This run uses the IHP SG13G2 PDK with a modified .lib file. The gates' delay, capacitance and power values were changed, so the results differ from those of the original IHP SG13G2. The other PDK files (.lef, .gds, wire RC) are unchanged.

--- src/rtl/mips_boot_pkg.sv ---
// mips_boot_pkg: shared constants for the mips_single boot loader.
package mips_boot_pkg;

  // Loader states
  localparam logic [2:0] ST_IDLE = 3'd0;
  localparam logic [2:0] ST_ADDR = 3'd1;
  localparam logic [2:0] ST_LEN  = 3'd2;
  localparam logic [2:0] ST_DATA = 3'd3;
  localparam logic [2:0] ST_CSUM = 3'd4;
  localparam logic [2:0] ST_HOLD = 3'd5;
  localparam logic [2:0] ST_RUN  = 3'd6;

  // Frame command bytes
  localparam logic [7:0] CMD_IMEM = 8'h01;
  localparam logic [7:0] CMD_DMEM = 8'h02;
  localparam logic [7:0] CMD_GO   = 8'hFF;

  // Memory select encoding
  localparam logic MEM_SEL_I = 1'b0;
  localparam logic MEM_SEL_D = 1'b1;

endpackage

--- src/rtl/mips_boot_loader_if.sv ---
// mips_boot_loader_if: byte-stream input and byte-wide memory write bus.
interface mips_boot_loader_if #(
  parameter int unsigned ADDR_W = 32
);
  logic              in_valid;
  logic [7:0]        in_data;
  logic              in_ready;
  logic              mem_we;
  logic              mem_sel;
  logic [ADDR_W-1:0] mem_addr;
  logic [7:0]        mem_wdata;

  // Loader side: consumes the stream, drives the memory bus
  modport master (
    input  in_valid, in_data,
    output in_ready, mem_we, mem_sel, mem_addr, mem_wdata
  );

  // Environment side: produces the stream, observes the memory bus
  modport slave (
    output in_valid, in_data,
    input  in_ready, mem_we, mem_sel, mem_addr, mem_wdata
  );
endinterface

--- src/rtl/mips_boot_hold_cnt.sv ---
// mips_boot_hold_cnt: countdown that times the CPU reset hold after GO.
module mips_boot_hold_cnt #(
  parameter int unsigned RST_HOLD = 4
) (
  input  logic clk,
  input  logic rst,
  input  logic load,
  input  logic en,
  output logic expired_c
);
  localparam int unsigned CNT_W = (RST_HOLD > 1) ? $clog2(RST_HOLD) : 1;

  logic [CNT_W-1:0] cnt_q;
  logic [CNT_W-1:0] cnt_d;

  // Load on GO, then step down once per cycle while holding
  always_comb begin
    cnt_d = cnt_q;
    if (load) begin
      cnt_d = CNT_W'(RST_HOLD - 1);
    end else if (en && (cnt_q != '0)) begin
      cnt_d = cnt_q - CNT_W'(1);
    end
  end

  // Counter register
  always_ff @(posedge clk) begin
    if (rst) begin
      cnt_q <= '0;
    end else begin
      cnt_q <= cnt_d;
    end
  end

  assign expired_c = (cnt_q == '0);

endmodule

--- src/rtl/mips_boot_loader.sv ---
// mips_boot_loader: frame-based byte loader for the mips_single memories.
// Holds the CPU in reset until GO. Optional trailing checksum byte per load
// frame is enabled with the macro BOOT_CHECKSUM_EN.
module mips_boot_loader
  import mips_boot_pkg::*;
#(
  parameter int unsigned ADDR_W   = 32,
  parameter int unsigned LEN_W    = 16,
  parameter int unsigned RST_HOLD = 4
) (
  input  logic                 clk,
  input  logic                 rst,
  mips_boot_loader_if.master   bus,
  output logic                 cpu_rst,
  output logic                 load_err,
  output logic [LEN_W-1:0]     load_count
);
  localparam int unsigned ADDR_BYTES = ADDR_W / 8;
  localparam int unsigned LEN_BYTES  = LEN_W / 8;
  localparam int unsigned IDX_W      = 16;

`ifdef BOOT_CHECKSUM_EN
  localparam logic [2:0] ST_FRAME_END = ST_CSUM;
`else
  localparam logic [2:0] ST_FRAME_END = ST_IDLE;
`endif

  logic [2:0]        state_q,      state_d;
  logic [ADDR_W-1:0] addr_q,       addr_d;
  logic [LEN_W-1:0]  len_q,        len_d;
  logic [IDX_W-1:0]  idx_q,        idx_d;
  logic              mem_we_q,     mem_we_d;
  logic              mem_sel_q,    mem_sel_d;
  logic [ADDR_W-1:0] mem_addr_q,   mem_addr_d;
  logic [7:0]        mem_wdata_q,  mem_wdata_d;
  logic              cpu_rst_q,    cpu_rst_d;
  logic              load_err_q,   load_err_d;
  logic [LEN_W-1:0]  load_count_q, load_count_d;

  logic              in_ready_c;
  logic              accept_c;
  logic              go_ok_c;
  logic              hold_load_c;
  logic              hold_expired_c;
  logic [ADDR_W-1:0] addr_shift_c;
  logic [LEN_W-1:0]  len_shift_c;

  // Stream is accepted in every frame-parsing state, never in reset/HOLD/RUN
  assign in_ready_c = !rst && ((state_q == ST_IDLE) || (state_q == ST_ADDR) ||
                               (state_q == ST_LEN)  || (state_q == ST_DATA) ||
                               (state_q == ST_CSUM));
  assign accept_c   = bus.in_valid && in_ready_c;

  // Multi-byte fields arrive LSB first: new byte enters at the top
  assign addr_shift_c = (addr_q >> 8) | (ADDR_W'(bus.in_data) << (ADDR_W - 8));
  assign len_shift_c  = (len_q  >> 8) | (LEN_W'(bus.in_data)  << (LEN_W - 8));

`ifdef BOOT_CHECKSUM_EN
  logic [7:0] csum_q, csum_d;

  assign go_ok_c = !load_err_q;

  // Running sum restarts on every byte taken in IDLE, accumulates through DATA
  always_comb begin
    csum_d = csum_q;
    if (accept_c) begin
      if (state_q == ST_IDLE) begin
        csum_d = bus.in_data;
      end else if (state_q != ST_CSUM) begin
        csum_d = csum_q + bus.in_data;
      end
    end
  end

  // Checksum register
  always_ff @(posedge clk) begin
    if (rst) begin
      csum_q <= '0;
    end else begin
      csum_q <= csum_d;
    end
  end
`else
  assign go_ok_c = 1'b1;
`endif

  // Next-state and output logic
  always_comb begin
    state_d      = state_q;
    addr_d       = addr_q;
    len_d        = len_q;
    idx_d        = idx_q;
    mem_we_d     = 1'b0;
    mem_sel_d    = mem_sel_q;
    mem_addr_d   = mem_addr_q;
    mem_wdata_d  = mem_wdata_q;
    cpu_rst_d    = cpu_rst_q;
    load_err_d   = load_err_q;
    load_count_d = load_count_q;
    hold_load_c  = 1'b0;

    case (state_q)
      ST_IDLE: begin
        if (accept_c) begin
          if ((bus.in_data == CMD_IMEM) || (bus.in_data == CMD_DMEM)) begin
            mem_sel_d = (bus.in_data == CMD_DMEM) ? MEM_SEL_D : MEM_SEL_I;
            idx_d     = '0;
            state_d   = ST_ADDR;
          end else if (bus.in_data == CMD_GO) begin
            if (go_ok_c) begin
              hold_load_c = 1'b1;
              state_d     = ST_HOLD;
            end
          end else begin
            load_err_d = 1'b1;
          end
        end
      end

      ST_ADDR: begin
        if (accept_c) begin
          addr_d = addr_shift_c;
          if (idx_q == IDX_W'(ADDR_BYTES - 1)) begin
            idx_d   = '0;
            state_d = ST_LEN;
          end else begin
            idx_d = idx_q + IDX_W'(1);
          end
        end
      end

      ST_LEN: begin
        if (accept_c) begin
          len_d        = len_shift_c;
          load_count_d = '0;
          if (idx_q == IDX_W'(LEN_BYTES - 1)) begin
            idx_d   = '0;
            state_d = (len_shift_c == '0) ? ST_FRAME_END : ST_DATA;
          end else begin
            idx_d = idx_q + IDX_W'(1);
          end
        end
      end

      ST_DATA: begin
        if (accept_c) begin
          mem_we_d     = 1'b1;
          mem_addr_d   = addr_q;
          mem_wdata_d  = bus.in_data;
          addr_d       = addr_q + ADDR_W'(1);
          load_count_d = load_count_q + LEN_W'(1);
          if (load_count_d == len_q) begin
            state_d = ST_FRAME_END;
          end
        end
      end

      ST_CSUM: begin
`ifdef BOOT_CHECKSUM_EN
        if (accept_c) begin
          if (bus.in_data != csum_q) begin
            load_err_d = 1'b1;
          end
          state_d = ST_IDLE;
        end
`else
        state_d = ST_IDLE;
`endif
      end

      ST_HOLD: begin
        if (hold_expired_c) begin
          cpu_rst_d = 1'b0;
          state_d   = ST_RUN;
        end
      end

      ST_RUN: begin
        state_d = ST_RUN;
      end

      default: begin
        state_d = ST_IDLE;
      end
    endcase
  end

  // State and output registers
  always_ff @(posedge clk) begin
    if (rst) begin
      state_q      <= ST_IDLE;
      addr_q       <= '0;
      len_q        <= '0;
      idx_q        <= '0;
      mem_we_q     <= 1'b0;
      mem_sel_q    <= MEM_SEL_I;
      mem_addr_q   <= '0;
      mem_wdata_q  <= '0;
      cpu_rst_q    <= 1'b1;
      load_err_q   <= 1'b0;
      load_count_q <= '0;
    end else begin
      state_q      <= state_d;
      addr_q       <= addr_d;
      len_q        <= len_d;
      idx_q        <= idx_d;
      mem_we_q     <= mem_we_d;
      mem_sel_q    <= mem_sel_d;
      mem_addr_q   <= mem_addr_d;
      mem_wdata_q  <= mem_wdata_d;
      cpu_rst_q    <= cpu_rst_d;
      load_err_q   <= load_err_d;
      load_count_q <= load_count_d;
    end
  end

  mips_boot_hold_cnt #(
    .RST_HOLD (RST_HOLD)
  ) u_hold_cnt (
    .clk       (clk),
    .rst       (rst),
    .load      (hold_load_c),
    .en        (state_q == ST_HOLD),
    .expired_c (hold_expired_c)
  );

  assign bus.in_ready  = in_ready_c;
  assign bus.mem_we    = mem_we_q;
  assign bus.mem_sel   = mem_sel_q;
  assign bus.mem_addr  = mem_addr_q;
  assign bus.mem_wdata = mem_wdata_q;
  assign cpu_rst       = cpu_rst_q;
  assign load_err      = load_err_q;
  assign load_count    = load_count_q;

endmodule

--- src/flat_wrapper.sv ---
// flat-port wrapper written by rule: the top's interface ports become plain ports
module mips_boot_loader_flat import mips_boot_pkg::*;
#(
  parameter int unsigned ADDR_W   = 32,
  parameter int unsigned LEN_W    = 16,
  parameter int unsigned RST_HOLD = 4
)
  (clk, rst, cpu_rst, load_err, load_count, bus_in_valid, bus_in_data, bus_in_ready, bus_mem_we, bus_mem_sel, bus_mem_addr, bus_mem_wdata);
  mips_boot_loader_if #(.ADDR_W(ADDR_W)) bus_i ();
  input  logic clk;
  input  logic rst;
  output logic cpu_rst;
  output logic load_err;
  output logic [LEN_W-1:0] load_count;
  input wire logic [$bits(bus_i.in_valid)-1:0] bus_in_valid;
  input wire logic [$bits(bus_i.in_data)-1:0] bus_in_data;
  output wire logic [$bits(bus_i.in_ready)-1:0] bus_in_ready;
  output wire logic [$bits(bus_i.mem_we)-1:0] bus_mem_we;
  output wire logic [$bits(bus_i.mem_sel)-1:0] bus_mem_sel;
  output wire logic [$bits(bus_i.mem_addr)-1:0] bus_mem_addr;
  output wire logic [$bits(bus_i.mem_wdata)-1:0] bus_mem_wdata;
  assign bus_i.in_valid = bus_in_valid;
  assign bus_i.in_data = bus_in_data;
  assign bus_in_ready = bus_i.in_ready;
  assign bus_mem_we = bus_i.mem_we;
  assign bus_mem_sel = bus_i.mem_sel;
  assign bus_mem_addr = bus_i.mem_addr;
  assign bus_mem_wdata = bus_i.mem_wdata;
  mips_boot_loader #(.ADDR_W(ADDR_W), .LEN_W(LEN_W), .RST_HOLD(RST_HOLD)) u_core (.clk(clk), .rst(rst), .bus(bus_i), .cpu_rst(cpu_rst), .load_err(load_err), .load_count(load_count));
endmodule
--- config.mk ---
export PLATFORM = ihp-sg13g2
export DESIGN_NAME = mips_boot_loader_flat
export DESIGN_NICKNAME = d
export VERILOG_FILES = /design/src/rtl/mips_boot_pkg.sv /design/src/rtl/mips_boot_loader_if.sv /design/src/rtl/mips_boot_hold_cnt.sv /design/src/rtl/mips_boot_loader.sv /design/src/flat_wrapper.sv
export SDC_FILE = /design/constraint.sdc
export NUM_CORES = 1
export LEC_CHECK = 0
export ABC_CLOCK_PERIOD_IN_PS = 4700
export BUFFER_PORTS_ARGS = -buffer_cell sg13g2_buf_2
export CAP_MARGIN = 20
export CORE_ASPECT_RATIO = 0.75
export CORE_MARGIN = 20
export CORE_UTILIZATION = 55
export CTS_CLUSTER_SIZE = 7
export DETAILED_ROUTE_END_ITERATION = 10
export LIB_FILES = /design/modified/sg13g2_stdcell_typ_1p20V_25C.lib
export PLACE_DENSITY = 0.83
export SLEW_MARGIN = 20
export SYNTH_ARGS = -nofsm -noshare
export SYNTH_HDL_FRONTEND = slang
export SYNTH_HIERARCHICAL = 1
export SYNTH_SLANG_ARGS = --single-unit
export TNS_END_PERCENT = 5
--- constraint.sdc ---
create_clock -name clk -period 4.7 [get_ports clk]
set_input_delay 0.235 -clock clk [delete_from_list [all_inputs] [get_ports clk]]
set_output_delay 0.235 -clock clk [all_outputs]
set_load 0.01 [all_outputs]
--- ihp-sg13g2_excerpts/config.mk ---
# Excerpt of ihp-sg13g2/config.mk
# The design's config.mk overrides what is set with ?=.
export DONT_USE_CELLS += \
sg13g2_lgcp_1 \
sg13g2_sighold \
sg13g2_slgcp_1 \
sg13g2_dfrbp_2
export IO_PLACER_V ?= Metal2
export IO_PLACER_H ?= Metal3
export CORE_MARGIN ?= 17.5
export PLACE_DENSITY ?= 0.65
export MIN_ROUTING_LAYER    ?= Metal2
export MAX_ROUTING_LAYER    ?= Metal5
--- ihp-sg13g2_excerpts/tech.lef ---
# Excerpt of ihp-sg13g2/lef/sg13g2_tech.lef
LAYER Metal2
  TYPE ROUTING ;
  DIRECTION VERTICAL ;
  PITCH 0.48 ;
  WIDTH 0.20 ;
END Metal2
LAYER Metal3
  TYPE ROUTING ;
  DIRECTION HORIZONTAL ;
  PITCH 0.42 ;
  WIDTH 0.20 ;
END Metal3
LAYER Metal4
  TYPE ROUTING ;
  DIRECTION VERTICAL ;
  PITCH 0.48 ;
  WIDTH 0.20 ;
END Metal4
LAYER Metal5
  TYPE ROUTING ;
  DIRECTION HORIZONTAL ;
  PITCH 0.42 ;
  WIDTH 0.20 ;
END Metal5
# Excerpt of ihp-sg13g2/lef/sg13g2_stdcell.lef
SITE CoreSite
  CLASS CORE ;
  SIZE 0.48 BY 3.78 ;
END CoreSite
--- ihp-sg13g2_excerpts/setRC.tcl ---
# Excerpt of ihp-sg13g2/setRC.tcl
# kohm/um and pF/um, for estimates until the routed wires are extracted.
set_layer_rc -layer Metal2 -resistance 2.53519E-03 -capacitance 1.69121E-04
set_layer_rc -layer Metal3 -resistance 1.54329E-03 -capacitance 1.82832E-04
set_layer_rc -layer Metal4 -resistance 6.31424E-04 -capacitance 1.66454E-04
set_layer_rc -layer Metal5 -resistance 6.84051E-04 -capacitance 8.57431E-05
set_wire_rc -signal -resistance 2.07259E-03 -capacitance 1.73072E-04
set_wire_rc -clock -resistance 2.48603E-03 -capacitance 1.44812E-04
--- ihp-sg13g2_excerpts/modified/cells.lib ---
/* Modified .lib (not the original IHP SG13G2 values) */
/* Excerpt of the modified library that the flow read. Cells: for some kinds of gate, the type with
   the most instances after synthesis (run 1). Some cells of the worst setup path after synthesis
   (run 1) are included. Delay tables are given for some arcs of that path, cut to the rows and
   columns near its slews and loads. Of an arc's conditions, only those that set its delay on the
   path are kept. The other tables are samples, cut to their first index points. Other cells,
   attributes and tables are omitted. */
/* /design/modified/sg13g2_stdcell_typ_1p20V_25C.lib (modified) */
library (sg13g2_stdcell_typ_1p20V_25C) {
  delay_model : table_lookup;
  capacitive_load_unit (1,pf);
  leakage_power_unit : "1pW";
  time_unit : "1ns";
  voltage_unit : "1V";
  input_threshold_pct_fall : 50;
  input_threshold_pct_rise : 50;
  nom_voltage : 1.2;
  output_threshold_pct_fall : 50;
  output_threshold_pct_rise : 50;
  slew_lower_threshold_pct_fall : 20;
  slew_lower_threshold_pct_rise : 20;
  slew_upper_threshold_pct_fall : 80;
  slew_upper_threshold_pct_rise : 80;
  power_lut_template (POWER_7x7ds1) {
    variable_1 : input_transition_time;
    variable_2 : total_output_net_capacitance;
  }
  lu_table_template (TIMING_DELAY_7x7ds1) {
    variable_1 : input_net_transition;
    variable_2 : total_output_net_capacitance;
  }
  power_lut_template (passive_POWER_7x1ds1) {
    variable_1 : input_transition_time;
  }
  cell (sg13g2_a21oi_1) {
    area : 9.072;
    cell_leakage_power : 163.702;
    pin (Y) {
      direction : "output";
      function : "!((A1*A2)+B1)";
      max_capacitance : 0.3;
      internal_power () {
        related_pin : "B1";
        rise_power (POWER_7x7ds1) {
          index_1 ("0.0186, 0.0966, 0.174");
          index_2 ("0.001, 0.0234");
          values ( \
            "0.00434342, 0.00521002", \
            "0.00422829, 0.00472802", \
            "0.00452655, 0.00457976" \
          );
        }
      }
    }
    pin (A1) {
      direction : "input";
      capacitance : 0.00313448;
      rise_capacitance : 0.00310536;
      fall_capacitance : 0.0031636;
    }
    pin (A2) {
      direction : "input";
      capacitance : 0.00317147;
      rise_capacitance : 0.00321965;
      fall_capacitance : 0.00312329;
    }
    pin (B1) {
      direction : "input";
      capacitance : 0.00299342;
      rise_capacitance : 0.00306675;
      fall_capacitance : 0.0029201;
    }
  }
  cell (sg13g2_a221oi_1) {
    area : 14.5152;
    pin (Y) {
      direction : "output";
      function : "!((A1*A2)+(B1*B2)+C1)";
      max_capacitance : 0.3;
      timing () {
        related_pin : "B2";
        timing_sense : negative_unate;
        timing_type : combinational;
        when : "(A1 * !A2 * B1 * !C1)";
        cell_rise (TIMING_DELAY_7x7ds1) {
          index_1 ("0.0186, 0.0966, 0.174");
          index_2 ("0.001, 0.0234");
          values ( \
            "0.157784, 0.451143", \
            "0.200312, 0.496257", \
            "0.231509, 0.535581" \
          );
        }
      }
    }
    pin (A1) {
      direction : "input";
      capacitance : 0.00308521;
      rise_capacitance : 0.0030589;
      fall_capacitance : 0.00311152;
    }
    pin (A2) {
      direction : "input";
      capacitance : 0.00312257;
      rise_capacitance : 0.00317279;
      fall_capacitance : 0.00307236;
    }
    pin (B1) {
      direction : "input";
      capacitance : 0.00304151;
      rise_capacitance : 0.00303286;
      fall_capacitance : 0.00305016;
    }
    pin (B2) {
      direction : "input";
      capacitance : 0.00314141;
      rise_capacitance : 0.00320866;
      fall_capacitance : 0.00307418;
    }
    pin (C1) {
      direction : "input";
      capacitance : 0.00297014;
      rise_capacitance : 0.0030507;
      fall_capacitance : 0.00288957;
    }
  }
  cell (sg13g2_and2_1) {
    area : 9.072;
    cell_leakage_power : 207.791;
    pin (X) {
      direction : "output";
      function : "(A*B)";
      max_capacitance : 0.3;
    }
    pin (A) {
      direction : "input";
      capacitance : 0.00244086;
      rise_capacitance : 0.0024426;
      fall_capacitance : 0.00243911;
    }
    pin (B) {
      direction : "input";
      capacitance : 0.00243468;
      rise_capacitance : 0.00248592;
      fall_capacitance : 0.00238343;
    }
  }
  cell (sg13g2_and3_1) {
    area : 12.7008;
    pin (X) {
      direction : "output";
      function : "(A*B*C)";
      max_capacitance : 0.3;
      timing () {
        related_pin : "C";
        timing_sense : positive_unate;
        timing_type : combinational;
        cell_rise (TIMING_DELAY_7x7ds1) {
          index_1 ("0.174, 0.3294, 0.6408");
          index_2 ("0.001, 0.0234");
          values ( \
            "0.253613, 0.382212", \
            "0.306237, 0.439795", \
            "0.382102, 0.526087" \
          );
        }
      }
    }
    pin (A) {
      direction : "input";
      capacitance : 0.00243429;
      rise_capacitance : 0.00242746;
      fall_capacitance : 0.00244112;
    }
    pin (B) {
      direction : "input";
      capacitance : 0.00241383;
      rise_capacitance : 0.00245427;
      fall_capacitance : 0.0023734;
    }
    pin (C) {
      direction : "input";
      capacitance : 0.00242158;
      rise_capacitance : 0.00247355;
      fall_capacitance : 0.00236962;
    }
  }
  cell (sg13g2_buf_1) {
    area : 7.2576;
    cell_leakage_power : 124.658;
    pin (X) {
      direction : "output";
      function : "A";
      max_capacitance : 0.3;
    }
    pin (A) {
      direction : "input";
      capacitance : 0.00258026;
      rise_capacitance : 0.00261371;
      fall_capacitance : 0.00254682;
    }
  }
  cell (sg13g2_buf_8) {
    area : 23.5872;
    pin (X) {
      direction : "output";
      function : "A";
      max_capacitance : 2.4;
      timing () {
        related_pin : "A";
        timing_sense : positive_unate;
        timing_type : combinational;
        cell_rise (TIMING_DELAY_7x7ds1) {
          index_1 ("0.0186, 0.0966, 0.174");
          index_2 ("0.001, 0.1872, 0.312");
          values ( \
            "0.0765424, 0.176334, 0.236432", \
            "0.12834, 0.229742, 0.289636", \
            "0.162038, 0.266131, 0.325896" \
          );
        }
      }
    }
    pin (A) {
      direction : "input";
      capacitance : 0.00976499;
      rise_capacitance : 0.00992809;
      fall_capacitance : 0.0096019;
    }
  }
  cell (sg13g2_dfrbpq_1) {
    area : 48.9888;
    cell_leakage_power : 1031.24;
    pin (Q) {
      direction : "output";
      function : "IQ";
      max_capacitance : 0.3;
      timing () {
        related_pin : "CLK";
        timing_sense : non_unate;
        timing_type : rising_edge;
        cell_rise (TIMING_DELAY_7x7ds1) {
          index_1 ("0.0186, 0.0966, 0.174");
          index_2 ("0.0234, 0.039");
          values ( \
            "0.265867, 0.317846", \
            "0.311642, 0.363761", \
            "0.3423, 0.394405" \
          );
        }
      }
    }
    pin (CLK) {
      direction : "input";
      capacitance : 0.0026035;
      rise_capacitance : 0.00279119;
      fall_capacitance : 0.00238453;
      internal_power () {
        rise_power (passive_POWER_7x1ds1) {
          index_1 ("0.0186, 0.0966, 0.174");
          values ( \
            "0.0164597, 0.0158841, 0.0159235" \
          );
        }
      }
    }
    pin (D) {
      direction : "input";
      capacitance : 0.00133444;
      rise_capacitance : 0.00132496;
      fall_capacitance : 0.00134394;
    }
    pin (RESET_B) {
      direction : "input";
      capacitance : 0.00478146;
      rise_capacitance : 0.00479079;
      fall_capacitance : 0.00477368;
    }
    ff (IQ,IQN) {
      clear : "RESET_B'";
      clocked_on : "CLK";
      next_state : "D";
    }
  }
  cell (sg13g2_inv_1) {
    area : 5.4432;
    cell_leakage_power : 100.805;
    pin (Y) {
      direction : "output";
      function : "!(A)";
      max_capacitance : 0.3;
      timing () {
        related_pin : "A";
        timing_sense : negative_unate;
        timing_type : combinational;
        cell_rise (TIMING_DELAY_7x7ds1) {
          index_1 ("0.0186, 0.0966");
          index_2 ("0.001, 0.0234");
          values ( \
            "0.0201534, 0.083199", \
            "0.0390367, 0.124831" \
          );
        }
      }
    }
    pin (A) {
      direction : "input";
      capacitance : 0.00346961;
      rise_capacitance : 0.00353223;
      fall_capacitance : 0.00340701;
    }
  }
  cell (sg13g2_mux2_2) {
    area : 19.9584;
    cell_leakage_power : 668.071;
    pin (X) {
      direction : "output";
      function : "(!S*A0)+(S*A1)";
      max_capacitance : 0.6;
      timing () {
        related_pin : "A0";
        timing_sense : positive_unate;
        timing_type : combinational;
        cell_rise (TIMING_DELAY_7x7ds1) {
          index_1 ("0.0186, 0.0966");
          index_2 ("0.001, 0.0468, 0.078");
          values ( \
            "0.112514, 0.209702, 0.264968", \
            "0.159611, 0.257359, 0.312533" \
          );
        }
      }
    }
    pin (A0) {
      direction : "input";
      capacitance : 0.00246715;
      rise_capacitance : 0.00250228;
      fall_capacitance : 0.00243201;
    }
    pin (A1) {
      direction : "input";
      capacitance : 0.00255899;
      rise_capacitance : 0.00259424;
      fall_capacitance : 0.00252374;
    }
    pin (S) {
      direction : "input";
      capacitance : 0.00448754;
      rise_capacitance : 0.00452885;
      fall_capacitance : 0.00444622;
    }
  }
  cell (sg13g2_nand2_1) {
    area : 7.2576;
    cell_leakage_power : 137.305;
    pin (Y) {
      direction : "output";
      function : "!(A*B)";
      max_capacitance : 0.3;
      internal_power () {
        related_pin : "B";
        rise_power (POWER_7x7ds1) {
          index_1 ("0.0186, 0.0966, 0.174");
          index_2 ("0.001, 0.0234");
          values ( \
            "0.00375957, 0.00404393", \
            "0.00346555, 0.00378157", \
            "0.00368978, 0.00366271" \
          );
        }
      }
    }
    pin (A) {
      direction : "input";
      capacitance : 0.00271277;
      rise_capacitance : 0.00275198;
      fall_capacitance : 0.00267357;
    }
    pin (B) {
      direction : "input";
      capacitance : 0.00279943;
      rise_capacitance : 0.00291027;
      fall_capacitance : 0.00268859;
    }
  }
  cell (sg13g2_nand3_1) {
    area : 9.072;
    pin (Y) {
      direction : "output";
      function : "!(A*B*C)";
      max_capacitance : 0.3;
      timing () {
        related_pin : "B";
        timing_sense : negative_unate;
        timing_type : combinational;
        cell_fall (TIMING_DELAY_7x7ds1) {
          index_1 ("0.0186, 0.0966");
          index_2 ("0.001, 0.0234, 0.039");
          values ( \
            "0.0650441, 0.230144, 0.343606", \
            "0.0967471, 0.272139, 0.386173" \
          );
        }
      }
    }
    pin (A) {
      direction : "input";
      capacitance : 0.00270698;
      rise_capacitance : 0.0027408;
      fall_capacitance : 0.00267317;
    }
    pin (B) {
      direction : "input";
      capacitance : 0.00282892;
      rise_capacitance : 0.00292802;
      fall_capacitance : 0.00272983;
    }
    pin (C) {
      direction : "input";
      capacitance : 0.00280042;
      rise_capacitance : 0.00291423;
      fall_capacitance : 0.0026866;
    }
  }
  cell (sg13g2_nor2_1) {
    area : 7.2576;
    cell_leakage_power : 89.5574;
    pin (Y) {
      direction : "output";
      function : "!(A+B)";
      max_capacitance : 0.3;
    }
    pin (A) {
      direction : "input";
      capacitance : 0.0031319;
      rise_capacitance : 0.00310255;
      fall_capacitance : 0.00316126;
    }
    pin (B) {
      direction : "input";
      capacitance : 0.00300663;
      rise_capacitance : 0.00308255;
      fall_capacitance : 0.0029307;
    }
  }
  cell (sg13g2_nor4_2) {
    area : 21.7728;
    pin (Y) {
      direction : "output";
      function : "!(A+B+C+D)";
      max_capacitance : 0.6;
      timing () {
        related_pin : "B";
        timing_sense : negative_unate;
        timing_type : combinational;
        cell_rise (TIMING_DELAY_7x7ds1) {
          index_1 ("0.174, 0.3294");
          index_2 ("0.001, 0.0468");
          values ( \
            "0.213529, 0.617964", \
            "0.24629, 0.675946" \
          );
        }
      }
    }
    pin (A) {
      direction : "input";
      capacitance : 0.00593165;
      rise_capacitance : 0.00586312;
      fall_capacitance : 0.00600016;
    }
    pin (B) {
      direction : "input";
      capacitance : 0.00588867;
      rise_capacitance : 0.0058708;
      fall_capacitance : 0.00590654;
    }
    pin (C) {
      direction : "input";
      capacitance : 0.00584222;
      rise_capacitance : 0.00587115;
      fall_capacitance : 0.00581329;
    }
    pin (D) {
      direction : "input";
      capacitance : 0.00569999;
      rise_capacitance : 0.00589024;
      fall_capacitance : 0.00550974;
    }
  }
  cell (sg13g2_o21ai_1) {
    area : 9.072;
    cell_leakage_power : 212.755;
    pin (Y) {
      direction : "output";
      function : "!((A1+A2)*B1)";
      max_capacitance : 0.3;
      timing () {
        related_pin : "A1";
        timing_sense : negative_unate;
        timing_type : combinational;
        cell_fall (TIMING_DELAY_7x7ds1) {
          index_1 ("0.174, 0.3294");
          index_2 ("0.001, 0.0234, 0.039");
          values ( \
            "0.105167, 0.241369, 0.320642", \
            "0.13042, 0.297822, 0.386043" \
          );
        }
      }
    }
    pin (A1) {
      direction : "input";
      capacitance : 0.00421444;
      rise_capacitance : 0.00433023;
      fall_capacitance : 0.00409865;
    }
    pin (A2) {
      direction : "input";
      capacitance : 0.00417575;
      rise_capacitance : 0.00440942;
      fall_capacitance : 0.00394207;
    }
    pin (B1) {
      direction : "input";
      capacitance : 0.00401204;
      rise_capacitance : 0.00412453;
      fall_capacitance : 0.00389955;
    }
  }
  cell (sg13g2_or2_1) {
    area : 9.072;
    cell_leakage_power : 148.215;
    pin (X) {
      direction : "output";
      function : "(A+B)";
      max_capacitance : 0.3;
      timing () {
        related_pin : "A";
        timing_sense : positive_unate;
        timing_type : combinational;
        cell_rise (TIMING_DELAY_7x7ds1) {
          index_1 ("0.0186, 0.0966, 0.174");
          index_2 ("0.001, 0.0234, 0.039");
          values ( \
            "0.0738404, 0.160267, 0.217164", \
            "0.122525, 0.209637, 0.266603", \
            "0.153921, 0.242172, 0.299085" \
          );
        }
      }
    }
    pin (A) {
      direction : "input";
      capacitance : 0.0021725;
      rise_capacitance : 0.00216418;
      fall_capacitance : 0.00218081;
    }
    pin (B) {
      direction : "input";
      capacitance : 0.00202147;
      rise_capacitance : 0.00206708;
      fall_capacitance : 0.00197584;
    }
  }
  cell (sg13g2_tiehi) {
    area : 7.2576;
    cell_leakage_power : 108.003;
    pin (L_HI) {
      direction : "output";
      function : "1";
    }
  }
  cell (sg13g2_xnor2_1) {
    area : 14.5152;
    cell_leakage_power : 329.156;
    pin (Y) {
      direction : "output";
      function : "!(A^B)";
      max_capacitance : 0.3;
    }
    pin (A) {
      direction : "input";
      capacitance : 0.00500339;
      rise_capacitance : 0.00503293;
      fall_capacitance : 0.00497385;
    }
    pin (B) {
      direction : "input";
      capacitance : 0.0045286;
      rise_capacitance : 0.00454755;
      fall_capacitance : 0.00450964;
    }
  }
  cell (sg13g2_xor2_1) {
    area : 14.5152;
    pin (X) {
      direction : "output";
      function : "(A^B)";
      max_capacitance : 0.3;
      timing () {
        related_pin : "B";
        timing_sense : non_unate;
        timing_type : combinational;
        cell_fall (TIMING_DELAY_7x7ds1) {
          index_1 ("0.0186, 0.0966");
          index_2 ("0.001, 0.0234, 0.039");
          values ( \
            "0.0628607, 0.215983, 0.31911", \
            "0.110144, 0.283569, 0.387693" \
          );
        }
      }
    }
    pin (A) {
      direction : "input";
      capacitance : 0.00511329;
      rise_capacitance : 0.00517415;
      fall_capacitance : 0.00505242;
    }
    pin (B) {
      direction : "input";
      capacitance : 0.00457069;
      rise_capacitance : 0.00464293;
      fall_capacitance : 0.00449846;
    }
  }
}
(results with the modified .lib)
Use of the excerpt's cells after synthesis (run 1)
{"lib_cell": "nand2_1", "count": 142, "area_um2": 1030.6}
{"lib_cell": "dfrbpq_1", "count": 129, "area_um2": 6319.6}
{"lib_cell": "a21oi_1", "count": 106, "area_um2": 961.6}
{"lib_cell": "nor2_1", "count": 78, "area_um2": 566.1}
{"lib_cell": "o21ai_1", "count": 70, "area_um2": 635.0}
{"lib_cell": "buf_1", "count": 56, "area_um2": 406.4}
{"lib_cell": "nand3_1", "count": 27, "area_um2": 244.9}
{"lib_cell": "inv_1", "count": 23, "area_um2": 125.2}
{"lib_cell": "and2_1", "count": 22, "area_um2": 199.6}
{"lib_cell": "xnor2_1", "count": 17, "area_um2": 246.8}
{"lib_cell": "and3_1", "count": 13, "area_um2": 165.1}
{"lib_cell": "a221oi_1", "count": 12, "area_um2": 174.2}
{"lib_cell": "xor2_1", "count": 10, "area_um2": 145.2}
{"lib_cell": "or2_1", "count": 8, "area_um2": 72.6}
{"lib_cell": "buf_8", "count": 4, "area_um2": 94.3}
{"lib_cell": "nor4_2", "count": 4, "area_um2": 87.1}
{"lib_cell": "mux2_2", "count": 2, "area_um2": 39.9}
{"lib_cell": "tiehi", "count": 2, "area_um2": 14.5}
{"lib_cell": "other types (19)", "count": 170, "area_um2": 1893.3}
{"lib_cell": "total", "count": 895, "area_um2": 13422.0}

Cell delays on the worst setup path before layout (run 1)
OpenSTA, ideal clock, no wires.
{"block": "synth_path_start", "path_kind": "flip-flop to flip-flop", "launch_clk_at_ns": 0.0000}
{"lib_cell": "dfrbpq_1", "pins": "CLK -> Q", "edge_in_out": "rise -> rise", "in_slew_ns": 0.0000, "fanout": 2, "output_load_pF": 0.0298, "arc_delay_ns": 0.2761, "out_arrival_ns": 0.2761}
{"lib_cell": "buf_16", "pins": "A -> X", "edge_in_out": "rise -> rise", "in_slew_ns": 0.1543, "fanout": 8, "output_load_pF": 0.0245, "arc_delay_ns": 0.1598, "out_arrival_ns": 0.4360}
{"lib_cell": "nand3_1", "pins": "B -> Y", "edge_in_out": "rise -> fall", "in_slew_ns": 0.0366, "fanout": 4, "output_load_pF": 0.0148, "arc_delay_ns": 0.1753, "out_arrival_ns": 0.6112}
{"lib_cell": "nor4_2", "pins": "B -> Y", "edge_in_out": "fall -> rise", "in_slew_ns": 0.1761, "fanout": 6, "output_load_pF": 0.0194, "arc_delay_ns": 0.3763, "out_arrival_ns": 0.9876}
{"lib_cell": "and3_1", "pins": "C -> X", "edge_in_out": "rise -> rise", "in_slew_ns": 0.3319, "fanout": 1, "output_load_pF": 0.0099, "arc_delay_ns": 0.3601, "out_arrival_ns": 1.3477}
{"lib_cell": "buf_8", "pins": "A -> X", "edge_in_out": "rise -> rise", "in_slew_ns": 0.1048, "fanout": 4, "output_load_pF": 0.0150, "arc_delay_ns": 0.1396, "out_arrival_ns": 1.4872}
{"lib_cell": "xor2_1", "pins": "B -> X", "edge_in_out": "rise -> fall", "in_slew_ns": 0.0346, "fanout": 1, "output_load_pF": 0.0031, "arc_delay_ns": 0.0874, "out_arrival_ns": 1.5746}
{"lib_cell": "a221oi_1", "pins": "A1 -> Y", "edge_in_out": "fall -> rise", "in_slew_ns": 0.0840, "fanout": 1, "output_load_pF": 0.0043, "arc_delay_ns": 0.2362, "out_arrival_ns": 1.8108}
{"lib_cell": "o21ai_1", "pins": "A1 -> Y", "edge_in_out": "rise -> fall", "in_slew_ns": 0.1844, "fanout": 2, "output_load_pF": 0.0062, "arc_delay_ns": 0.1392, "out_arrival_ns": 1.9500}
{"lib_cell": "a221oi_1", "pins": "B2 -> Y", "edge_in_out": "fall -> rise", "in_slew_ns": 0.0869, "fanout": 1, "output_load_pF": 0.0013, "arc_delay_ns": 0.1993, "out_arrival_ns": 2.1493}
{"block": "synth_capture", "arrival_time_ns": 2.1493, "required_ns": 4.5173, "setup_slack_ns": 2.3681}

(results with the modified .lib)
==> impl_metrics.ini, run 1 <==
[floorplan]
die_h_microns = 175.3
core-area_sq_mm = 0.02381
ios = 72
chipWidth_microns = 220.4
tap_cells = 0
start_util_pct = 56.37
rows = 35
die_area_sq_mm = 0.03863

[synth]
ys_types = 37
synth-seq-cells = 129
ys_top_cells_by_area = dfrbpq_1 47%, nand2_1 7.7%, a21oi_1 7.2%
ys_warn_count = 5
synth_top_area_share_pct = 47.08
synth_cells = 895
synth_top_area_cell = dfrbpq_1
ys_seq_area_share_pct = 47.08
avgSynthCellArea_sq_um = 15.00
synth_area_sq_mm = 0.01342

[status]
violations = fanout limit
status = finished, violations left

[power]
p_int_mw = 4.219
vdd_ir_drop_max_uv = 6013
p_per_area_mw_per_mm2 = 286.3
p_comb_share_pct = 1.3
clock_power_share_pct = 51.5
swShare_pct = 9.937
p_leak_nw = 973.6
power.switching_mw = 0.4656
seqPwrFrac_pct = 47.2

[cells_and_area]
fillers = 1152
area_delta_synth_final_pct = 21.94
n_antenna_cell = 0
final_util_pct = 68.73
seq_area_sq_mm = 0.006320
drive_gt1_share_pct = 11.53
nNetsFinal = 1157
multi_input_area_sq_mm = 0.006194

[detailed_routing]
drt-total-wl_mm = 27.81
num_vias = 6897
drt_iter0_markers = 424
drc = 0
ant_nets = 0
first_pass_iters = 5
avgViaCountPerCell = 6.024
wire_per_inst_microns = 24.29

[place]
port_buffers = 71
post-dp-hpwl_mm = 20.64
gp_congestion = 0.5270

[sta]
setup_viol = 0
layout_worst_path_cycle_share_pct = 62.51
slew_violations = 0
tns_ns = 0
rsz0062_at_grt = no
clock.fmax_mhz = 340.4
finClkSkew_ns = 0.01145
drv_fanout = 1
tightest_slew_ns = 0.6790
maxSlewHeadroom_pct = 72.92
post-route-min-period_ns = 2.938
finalHoldViolations = 0

[hold_path]
min_path_type = input pin to flip-flop

[clocking]
cts_tree = built
clock_latency_ns = 0.56
cts_buffer_depth = 3
clk_pin_slew_worst_paths_ns = 0.03
cts_sinks = 129
cts_buffers = 49
htree_num_levels = 5
cts_root_buf = buf_8

[worst_setup_path]
crit_path_cell_trace = buf_1, nand3_1, nor4_2, and3_1, xor2_1, a221oi_1, o21ai_1, a221oi_1
cpLargestDelayFamily = simple AND/OR/NAND/NOR gates
critical_path_class = flip-flop to flip-flop
cpMostUsedCell = a221oi_1
cp-end-kind = flip-flop
cp.required_ns = 5.05
worst-path-buf-inv = 1
worstPathMaxFanout = 7
cp_data_arrival_time_ns = 3.28
critPathLaunchType = flip-flop
slowest_delay_ns = 0.53
critPathSlowestCell = nor4_2

[grt]
grt_pass1_wl_mm = 44.30
overflow = 0
grt_pass1_vias = 6954
grt_usage_pct = 9.657
antenna_found_initial = 0
grt_max_degree = 17

[flow_run]
max_cap_violations = 0
-- stage by stage --
stage	setup WS [ns]	power (mW)	std cells	hold WS [ns]	instance area [sq um]
after global placement	2.054	2.286	1089	0.3576	14760
final	1.762	4.686	1145	0.03311	16370
after floorplan	2.368	2.271	1022	0.3042	14340
after CTS	1.846	4.690	1145	0.007708	16370
after detailed placement	1.893	2.287	1089	0.3689	14760
after global routing	1.560	4.757	1145	0.01340	16370
-- power groups by stage --
stage               clock network [mW]  logic (mW)  registers (mW)
floorplan                            0      0.0345            2.24
global placement                     0      0.0495            2.24
global route                      2.48      0.0648            2.21
detailed placement                   0      0.0500            2.24
CTS                               2.42      0.0559            2.21
finish                            2.41      0.0587            2.21
-- path summary, 6_finish.rpt --
check / startpoint / to / slack [ns] / cells past startpoint
setup reg to reg: u_core/load_count[3] / u_core/state_q[0] / 1.76 / 8
hold / removal: bus_in_data[0] / u_core/len_q[8] / 0.03 / 3
hold reg to reg: u_core/load_err / u_core/load_err / 0.38 / 2
setup / recovery: u_core/load_count[3] / u_core/state_q[0] / 1.76 / 8
-- Yosys cell counts, drive strengths merged --
| library cell | number |
|---|---|
| nand2 | 142 |
| dfrbpq | 129 |
| a21oi | 106 |
| nor2 | 80 |
| buf | 77 |
| o21ai | 70 |
| nand2b | 28 |
| nand3 | 27 |
| a22oi | 25 |
| inv | 23 |
| nor3 | 23 |
| and2 | 22 |
| nor4 | 21 |
| nand4 | 18 |
| xnor2 | 17 |
| and3 | 14 |
| a21o | 12 |
| a221oi | 12 |
| nor2b | 10 |
| xor2 | 10 |
| or2 | 9 |
| nand3b | 6 |
| and4 | 5 |
| mux2 | 4 |
| or4 | 2 |
| tiehi | 2 |
| dlygate4sd2 | 1 |
-- logic make-up (layout without fill, tap and decap cells) --
group / count (synthesis) / in the layout / synth area share (%)
AOI/OAI and AO/OA: 225 / 225 / 16.35
xor gates and xnor gates: 27 / 27 / 2.920
muxes: 4 / 4 / 0.5678
buffers and inverters: 101 / 224 / 6.664
DFF: 129 / 129 / 47.08
other: 2 / 129 / 0.1081
and+or+nand+nor: 407 / 407 / 26.31
-- what timing repair did --
| action | in CTS | in global routing |
|---|---|---|
| resized for setup | 0 | 0 |
| setup endpoints to repair | 0 | 0 |
| setup buffers | 0 | 0 |
| endpoints found under the hold margin | 6 | 0 |
| hold buffers | 6 | 0 |
-- worst min-delay path: stages --
cell,delay (ns)
buf_2,0.15
nand2_1,0.07
a21oi_1,0.08
-- final cells by class --
type                            count  area share [%]
Sequential cell                   129           38.61
Timing Repair Buffer              151           7.826
Tie cell                          129           5.720
Multi-Input combinational cell    663           37.85
Clock buffer                       50           9.234
Inverter                           23          0.7649
-- flip-flops by register name, indices dropped and copies added (netlist names) --
name and cells:
u_core/addr_q 32, u_core/bus.mem_sel 1, u_core/state_q 3, u_core/load_err 1, u_core/cpu_rst 1, u_core/load_count 16
u_core/idx_q 16, u_core/len_q 16, u_core/bus.mem_addr 32, u_core/bus.mem_wdata 8, u_core/u_hold_cnt/cnt_q 2, u_core/bus.mem_we 1
-- routing by layer --
layer	share of wire, %	GRT usage [%]	vias to the layer above	routed length, microns
Metal5	0.10	0	-	28
Metal4	3.3	0.2178	11	930
Metal3	50	16.91	227	13780
Metal2	47	22.03	3103	13070
Metal1	-	-	3556	-
-- placed cells by master, fill, tap and decap left out, drive strengths merged --
cell         count
a21o            12
a21oi          106
a221oi          12
a22oi           25
and2            22
and3            14
and4             5
buf            195
dfrbpq         129
dlygate4sd3      6
inv             23
mux2             4
nand2          142
nand2b          28
nand3           27
nand3b           6
nand4           18
nor2            80
nor2b           10
nor3            23
nor4            21
o21ai           70
or2              9
or4              2
tiehi          129
xnor2           17
xor2            10
No activity file was read; power rests on OpenSTA's default activity.
==> run 2, diff against run 1 <==
ABC_CLOCK_PERIOD_IN_PS = 3000   (was 4700)
clock period = 3 ns   (was 4.7 ns; I/O delays follow)
(results with the modified .lib)
==> impl_metrics.ini, run 2 (synthesized netlist as in run 1, its figures left out) <==
[status]
status = finished, violations left
violations = fanout limit

[power]
p_per_area_mw_per_mm2 = 444.3
seqPwrFrac_pct = 47.3
p_int_mw = 6.615
vdd_ir_drop_max_uv = 10460
p_leak_nw = 958.9
swShare_pct = 9.713
clock_power_share_pct = 51.4
p_comb_share_pct = 1.3
power.switching_mw = 0.7117

[place]
placed_cell_area_sq_mm = 0.01482
gp_congestion = 0.5215
port_buffers = 71
post-dp-hpwl_mm = 20.74
placedCellCount = 1097

[cells_and_area]
mostFrequentLayoutCell = nand2_1
nNetsFinal = 1169
final_cell_mix = 142 x nand2_1, 129 x dfrbpq_1, 129 x tiehi
postLayoutCellArea_sq_mm = 0.01649
final_util_pct = 69.26
n_antenna_cell = 0
drive_gt1_share_pct = 11.50
finalNonFillerCells = 1157
area_delta_synth_final_pct = 22.87

[detailed_routing]
first_pass_iters = 5
avgViaCountPerCell = 5.938
drt_iter0_markers = 465
wire_per_inst_microns = 23.82
num_vias = 6870
drt-total-wl_mm = 27.56
ant_nets = 0
drc = 0

[grt]
grt_pass1_vias = 6982
grt_max_degree = 17
grt_usage_pct = 9.622
antenna_found_initial = 0
overflow = 0
grt_pass1_wl_mm = 43.96

[worst_setup_path]
cp_data_arrival_time_ns = 3.00
r2r-end = u_core/state_q[0]
rrSetupSlack_ns = 0.34
critPathLaunchType = flip-flop
worstPathMaxFanout = 8
r2r_cells = 7
critical_path_class = flip-flop to flip-flop
r2r-start = u_core/load_count[1]
cp.required_ns = 3.35
cp-end-kind = flip-flop

[sta]
maxSlewHeadroom_pct = 78.54
post-route-min-period_ns = 2.656
finalHoldViolations = 0
drv_fanout = 1
rsz0062_at_grt = no
finClkSkew_ns = 0.01765
hold_slack_ns = 0.3776
layout_worst_path_cycle_share_pct = 88.52
tns_ns = 0
slew_violations = 0
clock.fmax_mhz = 376.5
tightest_slew_ns = 0.5381
setup_viol = 0

[floorplan]
tap_cells = 0
ios = 72
core-area_sq_mm = 0.02381
rows = 35
die_area_sq_mm = 0.03863
die_h_microns = 175.3
chipWidth_microns = 220.4
start_util_pct = 56.37

[flow_run]
max_cap_violations = 0

[clocking]
cts_buffers = 49
cts_root_buf = buf_8
htree_num_levels = 5
cts_buffer_depth = 3
cts_sinks = 129
clk_pin_slew_worst_paths_ns = 0.03
clock_latency_ns = 0.57
cts_tree = built

[hold_path]
min_to = u_core/load_err
worstHoldPathCells = 2
min_path_type = flip-flop to flip-flop
worstHoldStart = u_core/load_err
[run 2: worst max-delay path, stage by stage, from the launching register on]
cell      delay [ns]
dfrbpq_1        0.31
nand3_1         0.28
nor4_2          0.49
and3_1          0.44
xor2_1          0.16
a221oi_1        0.26
o21ai_1         0.22
a221oi_1        0.29
[run 2: per-layer routing]
metal | share of wire [%] | track usage (%) | wire length, microns | vias up
Metal1 | - | - | - | 3578
Metal2 | 47 | 21.98 | 12970 | 3064
Metal3 | 49 | 16.87 | 13510 | 224
Metal4 | 3.9 | 0.1605 | 1070 | 4
Metal5 | 0.036 | 0 | 10 | -
[run 2: through the flow]
step | setup WS [ns] | power [mW]
6_report | 0.3443 | 7.327
5_1_grt | 0.1710 | 7.456
4_1_cts | 0.3568 | 7.343
3_5_place_dp | 0.4489 | 3.582
3_3_place_gp | 0.5878 | 3.580
2_1_floorplan | 0.6681 | 3.558
[run 2: worst max path at each step]
stage | start | to | slack, ns | cells after the start
after global placement | u_core/load_count[1] | u_core/state_q[0] | 0.59 | 7
after CTS | u_core/load_count[1] | u_core/state_q[0] | 0.36 | 7
after detailed placement | u_core/load_count[2] | u_core/state_q[0] | 0.45 | 7
after floorplan | u_core/load_count[4] | u_core/state_q[0] | 0.67 | 9
final | u_core/load_count[1] | u_core/state_q[0] | 0.34 | 7
after global routing | u_core/load_count[1] | u_core/state_q[0] | 0.17 | 7
[run 2: power groups by stage]
stage | sequential [mW] | combinational [mW] | clock (mW)
2_1_floorplan | 3.50 | 0.0540 | 0
3_3_place_gp | 3.50 | 0.0763 | 0
3_5_place_dp | 3.50 | 0.0775 | 0
4_1_cts | 3.47 | 0.0925 | 3.78
5_1_grt | 3.46 | 0.106 | 3.89
6_report | 3.47 | 0.0973 | 3.76
[run 2: timing repair]
action / 4_1_cts / 5_1_grt
hold endpoints to repair: 19 / 0
setup buffers: 0 / 0
resized for setup: 0 / 0
setup endpoints to repair: 0 / 0
hold buffers: 10 / 0
[run 2: layout make-up]
cell class / count / area [sq um]
Clock buffer: 50 / 1511
Fill cell: 1156 / 7321
Inverter: 23 / 125.2
Multi-Input combinational cell: 663 / 6194
Sequential cell: 129 / 6320
Tie cell: 129 / 936.2
Timing Repair Buffer: 163 / 1406
==> run 3, diff against run 2 <==
CORE_UTILIZATION = 45   (was 55)
PLACE_DENSITY = 0.71   (was 0.83)
RECOVER_POWER = 50   (was unset)
SYNTH_HIERARCHICAL = unset   (was 1)
(results with the modified .lib)
==> impl_metrics.ini, run 3 <==
[sta]
tightest_slew_ns = 0.6275
layout_worst_path_cycle_share_pct = 89.18
setup_viol = 0
slew_violations = 0
finClkSkew_ns = 0.01543
rsz0062_at_grt = no
clock.fmax_mhz = 373.8
tns_ns = 0
drv_fanout = 1
post-route-min-period_ns = 2.676
maxSlewHeadroom_pct = 74.97
finalHoldViolations = 0

[worst_setup_path]
critPathLaunchType = flip-flop
critPathSlowestCell = nor4_1
crit_path_cell_trace = nand3_1, buf_1, nor4_1, mux2_1, nor4_1, nand4_1, nand2_1, a221oi_1
cp_data_arrival_time_ns = 3.05
cpLargestDelayFamily = simple AND/OR/NAND/NOR gates
cpMostUsedCell = nor4_1
cp.required_ns = 3.38
critical_path_class = flip-flop to flip-flop
slowest_delay_ns = 0.37
cp-end-kind = flip-flop
worst-path-buf-inv = 1
worstPathMaxFanout = 8

[synth]
ys_types = 35
synth_area_sq_mm = 0.01315
synth-seq-cells = 129
ys_top_cells_by_area = dfrbpq_1 48%, nand2_1 8.6%, a21oi_1 6.3%
ys_warn_count = 1
ys_seq_area_share_pct = 48.07
synth.most_common_cell = nand2_1
synth_top_area_cell = dfrbpq_1
synth_top_area_share_pct = 48.07
synth_cells = 871
synth_common_cells = 155 x nand2_1, 129 x dfrbpq_1, 91 x a21oi_1
synth-main-ff-cell = dfrbpq_1
avgSynthCellArea_sq_um = 15.09

[place]
port_buffers = 71
gp_congestion = 0.4796
post-dp-hpwl_mm = 20.71

[clocking]
clock_latency_ns = 0.56
cts_buffer_depth = 3
cts.repair.resized = 0
cts_sinks = 129
cts_hold_buf = 11
htree_num_levels = 5
post-cts-setup-buffers = 0
clk_pin_slew_worst_paths_ns = 0.04
cts_tree = built
cts_root_buf = buf_8
cts_buffers = 49

[floorplan]
rows = 38
die_area_sq_mm = 0.04463
start_util_pct = 46.51
tap_cells = 0
die_h_microns = 188.0
core-area_sq_mm = 0.02827
ios = 72
chipWidth_microns = 237.4

[cells_and_area]
n_antenna_cell = 0
mostFrequentLayoutCell = nand2_1
fillers = 1599
nNetsFinal = 1158
drive_gt1_share_pct = 6.283
area_delta_synth_final_pct = 24.25
final_cell_mix = 156 x nand2_1, 140 x buf_1, 129 x dfrbpq_1, 129 x tiehi, 91 x a21oi_1
final_util_pct = 57.79

[grt]
grt_pass1_vias = 6877
grt_max_degree = 17
gr-usage-metal4_pct = 0.01918
metal3_usage_pct = 15.04
use_metal2_pct = 18.30
overflow = 0
top_usage_layer = Metal2
grt_usage_pct = 8.280
grt_pass1_wl_mm = 44.16
antenna_found_initial = 0

[power]
p_total_mw = 7.340
vdd_ir_drop_max_uv = 12920
p_per_area_mw_per_mm2 = 449.3
p_leak_nw = 1452

[detailed_routing]
avgViaCountPerCell = 5.755
ant_nets = 0
drc = 0
first_pass_iters = 4
drt_iter0_markers = 326
wire_per_inst_microns = 24.02
num_vias = 6595
drt-total-wl_mm = 27.52

[flow_run]
max_cap_violations = 0

[hold_path]
min_path_type = flip-flop to flip-flop

[status]
status = finished, violations left
violations = fanout limit
[run 3: cell count changes after synthesis, moves of 10 or more]
| cell | delta |
|---|---|
| nand2_1 | +13 |
| nor2_1 | -11 |
| a22oi_1 | -10 |
| nand2b_1 | -15 |
| a21oi_1 | -15 |
[run 3: logic make-up (layout without fill, tap and decap cells)]
family | count (synthesis) | in the layout | share of synthesized area, %
simple gates | 400 | 400 | 26.69
compound gates | 209 | 209 | 15.73
flops | 129 | 129 | 48.07
buf+inv | 97 | 244 | 5.452
xor+xnor | 30 | 30 | 3.312
mux | 5 | 5 | 0.6901
other cells | 1 | 129 | 0.05521
[run 3: metrics by stage]
step	setup slack [ns]	hold WS, ns	cell area [sq um]	cells
floorplan	0.8724	0.2710	14080	999
finish	0.3245	0.3683	16340	1146
global route	0.1025	0.4030	16340	1146
global placement	0.5169	0.3605	14790	1085
CTS	0.3333	0.3758	16480	1146
detailed placement	0.3967	0.3684	14790	1085
[run 3: cell type report]
type	count	area [sq um]	area share, %
Inverter	30	163.3	0.9997
Multi-Input combinational cell	644	6089	37.28
Timing Repair Buffer	164	1315	8.053
Tie cell	129	936.2	5.731
Sequential cell	129	6320	38.69
Clock buffer	50	1511	9.253
[run 3: report_power, final]
part / internal, mW / switching [mW]
clock: 3.11 / 0.672
combinational: 0.0367 / 0.0554
sequential: 3.46 / 0.000869
total: 6.61 / 0.728
[run 3: path summary, 6_finish.rpt]
check                                     startpoint           endpoint  cells past startpoint  slack, ns
worst max-delay path            u_core.load_count[1]  u_core.state_q[0]                      8       0.32
worst min-delay path                  u_core.cpu_rst     u_core.cpu_rst                      2       0.37
worst max register to register  u_core.load_count[1]  u_core.state_q[0]                      8       0.32
worst min register to register        u_core.cpu_rst     u_core.cpu_rst                      2       0.37
[run 3: per-layer routing]
layer	vias to the layer above	routed length [microns]
Metal2	2943	13300
Metal1	3544	-
Metal4	2	465
Metal5	-	1
Metal3	106	13750
[run 3: worst min-delay path: cells and delay by family (launching register included)]
kind	cells	cell delay (ns)
compound gates	1	0.07
flops	1	0.21
buf+inv	1	0.04
